## config.mk

```make
export PLATFORM = ihp-sg13g2
export DESIGN_NAME = clk_step_ctrl_flat
export DESIGN_NICKNAME = d
export VERILOG_FILES = /design/src/rtl/clk_ctrl_pkg.sv /design/src/rtl/clk_step_ctrl_if.sv /design/src/rtl/clk_phase_gen.sv /design/src/rtl/clk_step_ctrl.sv /design/src/flat_wrapper.sv
export SDC_FILE = /design/constraint.sdc
export NUM_CORES = 1
export LEC_CHECK = 0
export BUFFER_PORTS_ARGS = -buffer_cell sg13g2_buf_2
export CAP_MARGIN = 15
export CORE_MARGIN = 17
export CORE_UTILIZATION = 35
export CTS_CLUSTER_SIZE = 4
export DETAILED_ROUTE_END_ITERATION = 8
export PLACE_DENSITY_LB_ADDON = 0.3
export SYNTH_ARGS = -nofsm -noshare
export SYNTH_HDL_FRONTEND = slang
export SYNTH_SLANG_ARGS = --single-unit
```

## constraint.sdc

```tcl
create_clock -name I_CLK -period 2.08 [get_ports I_CLK]
set_input_delay 0.52 -clock I_CLK [delete_from_list [all_inputs] [get_ports I_CLK]]
set_output_delay 0.52 -clock I_CLK [all_outputs]
set_load 0.01 [all_outputs]
```

## src/rtl/clk_ctrl_pkg.sv

```systemverilog
// Shared opcodes, FSM state encoding and small helpers for the clock
// run/pause/single-step controller.
package clk_ctrl_pkg;

    // Command opcodes carried on cmd_op
    localparam logic [1:0] OP_SET_DIV = 2'd0;
    localparam logic [1:0] OP_RUN     = 2'd1;
    localparam logic [1:0] OP_PAUSE   = 2'd2;
    localparam logic [1:0] OP_STEP    = 2'd3;

    // Controller states, also exported on the state debug output
    typedef enum logic [1:0] {
        ST_IDLE     = 2'd0,
        ST_RUN      = 2'd1,
        ST_STEP     = 2'd2,
        ST_STOPPING = 2'd3
    } state_e;

    // True while the divided clock is free-running or stepping
    // (i.e. PAUSE is meaningful and a new STEP is illegal)
    function automatic logic is_active(state_e s);
        return (s == ST_RUN) || (s == ST_STEP);
    endfunction

endpackage

```

## src/rtl/clk_step_ctrl_if.sv

```systemverilog
// Command port of the clock controller.
// Handshake: a command transfers on the I_CLK rising edge where cmd_valid
// and cmd_ready are both high; the master holds cmd_op/cmd_arg stable while
// cmd_valid is high, and cmd_ready may drop without a command being offered.
// cmd_err is a one-cycle pulse the cycle after an illegal command transfers.
interface clk_step_ctrl_if #(
    parameter int ARG_W = 16
) ();

    logic             cmd_valid;
    logic             cmd_ready;
    logic [1:0]       cmd_op;
    logic [ARG_W-1:0] cmd_arg;
    logic             cmd_err;

    modport master (
        output cmd_valid,
        output cmd_op,
        output cmd_arg,
        input  cmd_ready,
        input  cmd_err
    );

    modport slave (
        input  cmd_valid,
        input  cmd_op,
        input  cmd_arg,
        output cmd_ready,
        output cmd_err
    );

endinterface

```

## src/rtl/clk_phase_gen.sv

```systemverilog
// Divided-clock phase generator: half-period counter, registered O_CLK,
// registered tick at each rise, and the ratio register. A new ratio is
// loaded either immediately (controller idle, counter parked at 0) or on
// the falling toggle, so no phase is ever shortened or stretched.
module clk_phase_gen #(
    parameter int DIV_W       = 16,
    parameter int DEFAULT_DIV = 2
) (
    input  logic             clk,
    input  logic             rst_n,
    input  logic             en,
    input  logic             load_now,
    input  logic [DIV_W-1:0] load_val,
    input  logic             pend_vld,
    input  logic [DIV_W-1:0] pend_val,
    output logic             o_clk,
    output logic             tick,
    output logic             rise_evt,
    output logic             fall_evt,
    output logic [DIV_W-1:0] div_cur
);

    localparam logic [DIV_W-1:0] ONE     = DIV_W'(1);
    localparam logic [DIV_W-1:0] DIV_RST = DIV_W'(DEFAULT_DIV);

    logic [DIV_W-1:0] cnt_q, cnt_d;
    logic [DIV_W-1:0] div_q, div_d;
    logic             o_clk_q, o_clk_d;
    logic             tick_q, tick_d;
    logic             hit;

    // Toggle detection: end of the current half-period at the ratio in force
    always_comb begin
        hit      = (cnt_q == (div_q - ONE));
        rise_evt = en && hit && !o_clk_q;
        fall_evt = en && hit && o_clk_q;
    end

    // Next counter, clock level, tick and ratio
    always_comb begin
        cnt_d   = cnt_q;
        o_clk_d = o_clk_q;
        div_d   = div_q;
        tick_d  = rise_evt;
        if (!en) begin
            cnt_d   = '0;
            o_clk_d = 1'b0;
        end else if (hit) begin
            cnt_d   = '0;
            o_clk_d = !o_clk_q;
        end else begin
            cnt_d = cnt_q + ONE;
        end
        if (load_now) begin
            div_d = load_val;
        end else if (fall_evt && pend_vld) begin
            div_d = pend_val;
        end
    end

    // Phase state registers
    always_ff @(posedge clk or negedge rst_n) begin
        if (!rst_n) begin
            cnt_q   <= '0;
            div_q   <= DIV_RST;
            o_clk_q <= 1'b0;
            tick_q  <= 1'b0;
        end else begin
            cnt_q   <= cnt_d;
            div_q   <= div_d;
            o_clk_q <= o_clk_d;
            tick_q  <= tick_d;
        end
    end

    assign o_clk   = o_clk_q;
    assign tick    = tick_q;
    assign div_cur = div_q;

endmodule

```

## src/rtl/clk_step_ctrl.sv

```systemverilog
// Run/pause/single-step controller for the board-to-CPU clock. Decodes
// commands, sequences IDLE/RUN/STEP/STOPPING, counts step ticks and holds
// a ratio change until the next falling toggle of O_CLK.
module clk_step_ctrl #(
    parameter int DIV_W       = 16,
    parameter int ARG_W       = 16,   // must be >= DIV_W
    parameter int DEFAULT_DIV = 2     // must be >= 1
) (
    input  logic              I_CLK,
    input  logic              rst_n,
    clk_step_ctrl_if.slave    cmd,
    output logic              O_CLK,
    output logic              tick,
    output logic [1:0]        state,
    output logic [DIV_W-1:0]  div_cur,
    output logic [ARG_W-1:0]  step_left
);

    import clk_ctrl_pkg::*;

    localparam logic [DIV_W-1:0] ONE_D = DIV_W'(1);
    localparam logic [ARG_W-1:0] ONE_A = ARG_W'(1);

    state_e           state_q, state_d;
    logic [ARG_W-1:0] step_q, step_d;
    logic             pend_vld_q, pend_vld_d;
    logic [DIV_W-1:0] pend_val_q, pend_val_d;
    logic             err_q, err_d;

    logic             cmd_fire;
    logic             cmd_ready_w;
    logic [DIV_W-1:0] arg_lo;
    logic [DIV_W-1:0] arg_div;
    logic             load_now;
    logic             run_en;
    logic             rise_evt;
    logic             fall_evt;

    // No command while a ratio waits for its falling toggle or while draining
    assign cmd_ready_w = !pend_vld_q && (state_q != ST_STOPPING);
    assign cmd_fire    = cmd.cmd_valid && cmd_ready_w;

    // A ratio of zero is meaningless; treat it as the fastest ratio
    assign arg_lo  = cmd.cmd_arg[DIV_W-1:0];
    assign arg_div = (arg_lo == '0) ? ONE_D : arg_lo;

    // The divider runs in every state except IDLE
    assign run_en = (state_q != ST_IDLE);

    // FSM next state, step counter, pending ratio and command decode
    always_comb begin
        state_d    = state_q;
        step_d     = step_q;
        pend_vld_d = pend_vld_q;
        pend_val_d = pend_val_q;
        err_d      = 1'b0;
        load_now   = 1'b0;

        // Autonomous progress from divider events
        case (state_q)
            ST_STEP: begin
                if (rise_evt) begin
                    step_d = step_q - ONE_A;
                    if (step_q == ONE_A) begin
                        state_d = ST_STOPPING;
                    end
                end
            end
            ST_STOPPING: begin
                if (fall_evt) begin
                    state_d = ST_IDLE;
                end
            end
            default: ;
        endcase

        // The phase generator consumes the pending ratio on this toggle
        if (fall_evt && pend_vld_q) begin
            pend_vld_d = 1'b0;
        end

        // Accepted command overrides the autonomous step where they overlap
        if (cmd_fire) begin
            case (cmd.cmd_op)
                OP_SET_DIV: begin
                    if (state_q == ST_IDLE) begin
                        load_now = 1'b1;
                    end else begin
                        pend_vld_d = 1'b1;
                        pend_val_d = arg_div;
                    end
                end
                OP_RUN: begin
                    if (state_q == ST_IDLE || state_q == ST_STEP) begin
                        state_d = ST_RUN;
                        step_d  = '0;
                    end
                end
                OP_PAUSE: begin
                    if (is_active(state_q)) begin
                        state_d = ST_STOPPING;
                    end
                end
                OP_STEP: begin
                    if (is_active(state_q)) begin
                        err_d = 1'b1;
                    end else if (state_q == ST_IDLE && cmd.cmd_arg != '0) begin
                        state_d = ST_STEP;
                        step_d  = cmd.cmd_arg;
                    end
                end
                default: ;
            endcase
        end
    end

    // Controller registers
    always_ff @(posedge I_CLK or negedge rst_n) begin
        if (!rst_n) begin
            state_q    <= ST_IDLE;
            step_q     <= '0;
            pend_vld_q <= 1'b0;
            pend_val_q <= '0;
            err_q      <= 1'b0;
        end else begin
            state_q    <= state_d;
            step_q     <= step_d;
            pend_vld_q <= pend_vld_d;
            pend_val_q <= pend_val_d;
            err_q      <= err_d;
        end
    end

    clk_phase_gen #(
        .DIV_W       (DIV_W),
        .DEFAULT_DIV (DEFAULT_DIV)
    ) u_phase (
        .clk      (I_CLK),
        .rst_n    (rst_n),
        .en       (run_en),
        .load_now (load_now),
        .load_val (arg_div),
        .pend_vld (pend_vld_q),
        .pend_val (pend_val_q),
        .o_clk    (O_CLK),
        .tick     (tick),
        .rise_evt (rise_evt),
        .fall_evt (fall_evt),
        .div_cur  (div_cur)
    );

    assign cmd.cmd_ready = cmd_ready_w;
    assign cmd.cmd_err   = err_q;
    assign state         = state_q;
    assign step_left     = step_q;

endmodule

```

## src/flat_wrapper.sv

```systemverilog
// flat-port wrapper written by rule: the top's interface ports become plain ports
module clk_step_ctrl_flat import clk_ctrl_pkg::*;
#(
    parameter int DIV_W       = 16,
    parameter int ARG_W       = 16,                      
    parameter int DEFAULT_DIV = 2                    
)
  (I_CLK, rst_n, O_CLK, tick, state, div_cur, step_left, cmd_cmd_valid, cmd_cmd_op, cmd_cmd_arg, cmd_cmd_ready, cmd_cmd_err);
  clk_step_ctrl_if #(.ARG_W(ARG_W)) cmd_i ();
  input  logic I_CLK;
  input  logic rst_n;
  output logic O_CLK;
  output logic tick;
  output logic [1:0] state;
  output logic [DIV_W-1:0] div_cur;
  output logic [ARG_W-1:0] step_left;
  input wire logic [$bits(cmd_i.cmd_valid)-1:0] cmd_cmd_valid;
  input wire logic [$bits(cmd_i.cmd_op)-1:0] cmd_cmd_op;
  input wire logic [$bits(cmd_i.cmd_arg)-1:0] cmd_cmd_arg;
  output wire logic [$bits(cmd_i.cmd_ready)-1:0] cmd_cmd_ready;
  output wire logic [$bits(cmd_i.cmd_err)-1:0] cmd_cmd_err;
  assign cmd_i.cmd_valid = cmd_cmd_valid;
  assign cmd_i.cmd_op = cmd_cmd_op;
  assign cmd_i.cmd_arg = cmd_cmd_arg;
  assign cmd_cmd_ready = cmd_i.cmd_ready;
  assign cmd_cmd_err = cmd_i.cmd_err;
  clk_step_ctrl #(.DIV_W(DIV_W), .ARG_W(ARG_W), .DEFAULT_DIV(DEFAULT_DIV)) u_core (.I_CLK(I_CLK), .rst_n(rst_n), .cmd(cmd_i), .O_CLK(O_CLK), .tick(tick), .state(state), .div_cur(div_cur), .step_left(step_left));
endmodule
```

==> key figures <==
Finish
  – Most common cell after layout, fill and taps aside: dfrbpq_1
  – Area grow syn2layout: 16.8%
  – Post-route insts no fill: 542
  – Share of layout cells above drive strength 1: 0.179
  – Multi-input gate area: 3900 um2
  – Layout fillers: 1310
  – Fin nets: 555
  – Most frequent cells in the layout: 70 x dfrbpq_1, 64 x buf_2, 53 x mux2_1
  – Register area: 3430 um2
  – ANT cells: 0

Power
  – Power per Cell Area: 639 nW/um2
  – Max VDD drop: 8.77 mV
  – Total power: 5.79 mW
  – Leak: 816 nW

Setup path
  – WP data required: 2.25 ns
  – Crit path kind: flip-flop to flip-flop
  – Setup crit end: u_core.u_phase.div_cur[5]
  – Reg2reg start: u_core.u_phase.div_cur[8]
  – Reg2Reg Capture Point: u_core.u_phase.div_cur[5]
  – CP Max Fanout: 8
  – Worst Reg-to-Reg Cells: 11
  – Critical Path Source: u_core.u_phase.div_cur[8]
  – WP data arrival: 2.13 ns
  – Worst setup SP type: flip-flop
  – Setup crit end kind: flip-flop
  – R2R Setup Slk: 0.12 ns

Global route
  – First-pass GRT wire length: 24.9 mm
  – Total track usage: 0.0661
  – Largest net degree at the start of global routing: 17
  – Total grt overflow: 0
  – Number of global-route vias before repair: 3629
  – Initial antenna violation count: 0

Placement
  – Placed cells: 513
  – Port Buffers: 58
  – HPWL Detailed: 12.7 mm
  – Placer Congestion: 0.498

STA
  – Final period util: 0.941
  – F_max: 0.511 GHz
  – Setup TNS: 0 ns
  – Slew HR: 0.864
  – Final setup viols: 0
  – Clock Skews: 0.00862 ns
  – Slew Viols, Final: 0
  – Pins over their fanout limit: 1
  – Worst slew pin tran: 0.340 ns
  – Hold Fails Final Rpt: 0
  – Tmin final: 1.96 ns

Die
  – Die Y: 183 um
  – Die ar.: 33500 um2
  – Starting Density: 0.364
  – Core Box Area: 21300 um2
  – # Taps: 0
  – Row count: 38
  – Chip width: 183 um
  – # IOs: 59

Clock network
  – Root buffer cell: buf_8
  – CTS tree: built
  – CTS Buf Count: 17
  – TritonCTS Sinks: 70
  – Resized cells post-CTS: 0
  – H-tree Lvls: 4
  – Clock Latency Late Sink: 0.30 ns
  – Reg clk slew, reported paths: 0.03 ns
  – Max Buffers Root-to-Sink: 2

Drt
  – ANT nets after route: 0
  – Post-Route WL: 16.3 mm
  – Avg WL per Cell: 30.0 um
  – DR vias: 3520
  – DR pass1 iterations: 4
  – Initial DRC Count: 202
  – Vias per cell: 6.49
  – DRC: 0

Synth
  – Net Count, Synth: 469
  – Netlist cell types: 38
  – Synthesis Warnings: 1
  – Syn Area/Cell: 17.3 um2
  – Synth Flop Type: dfrbpq_1
  – Post-Syn Area: 7760 um2
  – Register area share after synthesis: 0.442
  – Synthesis-stage register bit count: 70
  – Synth Instances: 448

Run status
  – Status: complete, but fails checks
  – Failing checks: fanout limit

Run
  – Max-cap violations: 0

Worst hold path
  – Hold Path Class: flip-flop to flip-flop
==> registers in the layout, indices dropped and copies added (netlist names) <==
signal,flops
u_core.pend_val_q,16
u_core.step_left,16
u_core.u_phase.cnt_q,16
u_core.u_phase.div_cur,16
u_core.state,2
u_core.cmd.cmd_err,1
u_core.pend_vld_q,1
u_core.u_phase.o_clk,1
u_core.u_phase.tick,1
==> per-layer routing <==
| layer | track usage | wire length, um |
|---|---|---|
| Metal4 | 0.000134 | 390 |
| Metal3 | 0.106 | 7130 |
| Metal5 | 0 | 0 |
| Metal2 | 0.165 | 8760 |
==> synthesized netlist by cell type (5+ instances only) <==
master | number | area [um2]
xor2_1 | 18 | 261
buf_2 | 5 | 45.4
or2_1 | 8 | 72.6
a21oi_1 | 8 | 72.6
mux2_1 | 53 | 962
nand3_1 | 29 | 263
nor2b_1 | 9 | 81.6
a21o_1 | 5 | 63.5
nand2b_1 | 8 | 72.6
nand4_1 | 14 | 152
buf_4 | 5 | 72.6
inv_1 | 10 | 54.4
o21ai_1 | 11 | 99.8
nand3b_1 | 11 | 140
nor3_1 | 14 | 127
buf_1 | 21 | 152
and2_1 | 12 | 109
nor4_1 | 15 | 163
xnor2_1 | 17 | 247
dfrbpq_1 | 70 | 3430
a22oi_1 | 6 | 65.1
or3_1 | 6 | 76.2
nand2_1 | 30 | 218
nor2_1 | 31 | 225
==> repair_timing <==
action | 4_1_cts | 5_1_grt
hold buffers | 0 | 0
setup buffers | 0 | 2
setup endpoints to repair | 0 | 19
hold endpoints to repair | 0 | 0
==> layout make-up <==
cell class	instances	share of cell area
multi-input cells	333	0.431
repair buffers	101	0.0954
flip-flops and latches	70	0.378
clock inverters	10	0.00600
clock buffers	17	0.0826
inverters	11	0.00720
==> cell families after synthesis <==
group,share of synthesized area
AND/OR/NAND/NOR,0.263
flip-flops,0.442
buffers and inverters,0.0552
multiplexers,0.132
XOR/XNOR,0.0655
AO/OA/AOI/OAI,0.0425
==> how the worst min path moves through the flow <==
stage / from / to / depth (start not counted)
after floorplan: u_core.pend_vld_q / u_core.pend_vld_q / 2
after global placement: u_core.pend_val_q[4] / u_core.pend_val_q[4] / 1
after detailed placement: u_core.pend_val_q[4] / u_core.pend_val_q[4] / 1
after CTS: u_core.pend_val_q[14] / u_core.pend_val_q[14] / 1
after global routing: u_core.pend_val_q[14] / u_core.pend_val_q[14] / 1
final: u_core.pend_val_q[14] / u_core.pend_val_q[14] / 1
==> metrics by stage <==
step	utilization	area, um2	hold WS [ns]	setup slack, ns
2_1_floorplan	-	7760	0.286	0.231
3_3_place_gp	0.387	8250	0.308	0.105
3_5_place_dp	0.387	8250	0.311	0.0474
4_1_cts	0.425	9050	0.319	0.115
5_1_grt	0.426	9070	0.327	-0.0153
6_report	0.426	9070	0.315	0.122
==> power by group <==
group          switching (mW)  total (mW)  internal [mW]
clock                   0.483        1.65           1.16
combinational           0.732        1.46          0.731
sequential              0.263        2.68           2.42
==> worst max-delay path: stages (launching register included) <==
cell,delay [ns]
dfrbpq_1,0.21
or4_2,0.25
nor4_2,0.19
mux2_2,0.23
nand3_1,0.06
nand4_1,0.11
buf_2,0.11
buf_1,0.08
nor3_2,0.10
buf_2,0.17
mux2_2,0.21
mux2_1,0.11
Power figures use the tool's default switching activity.
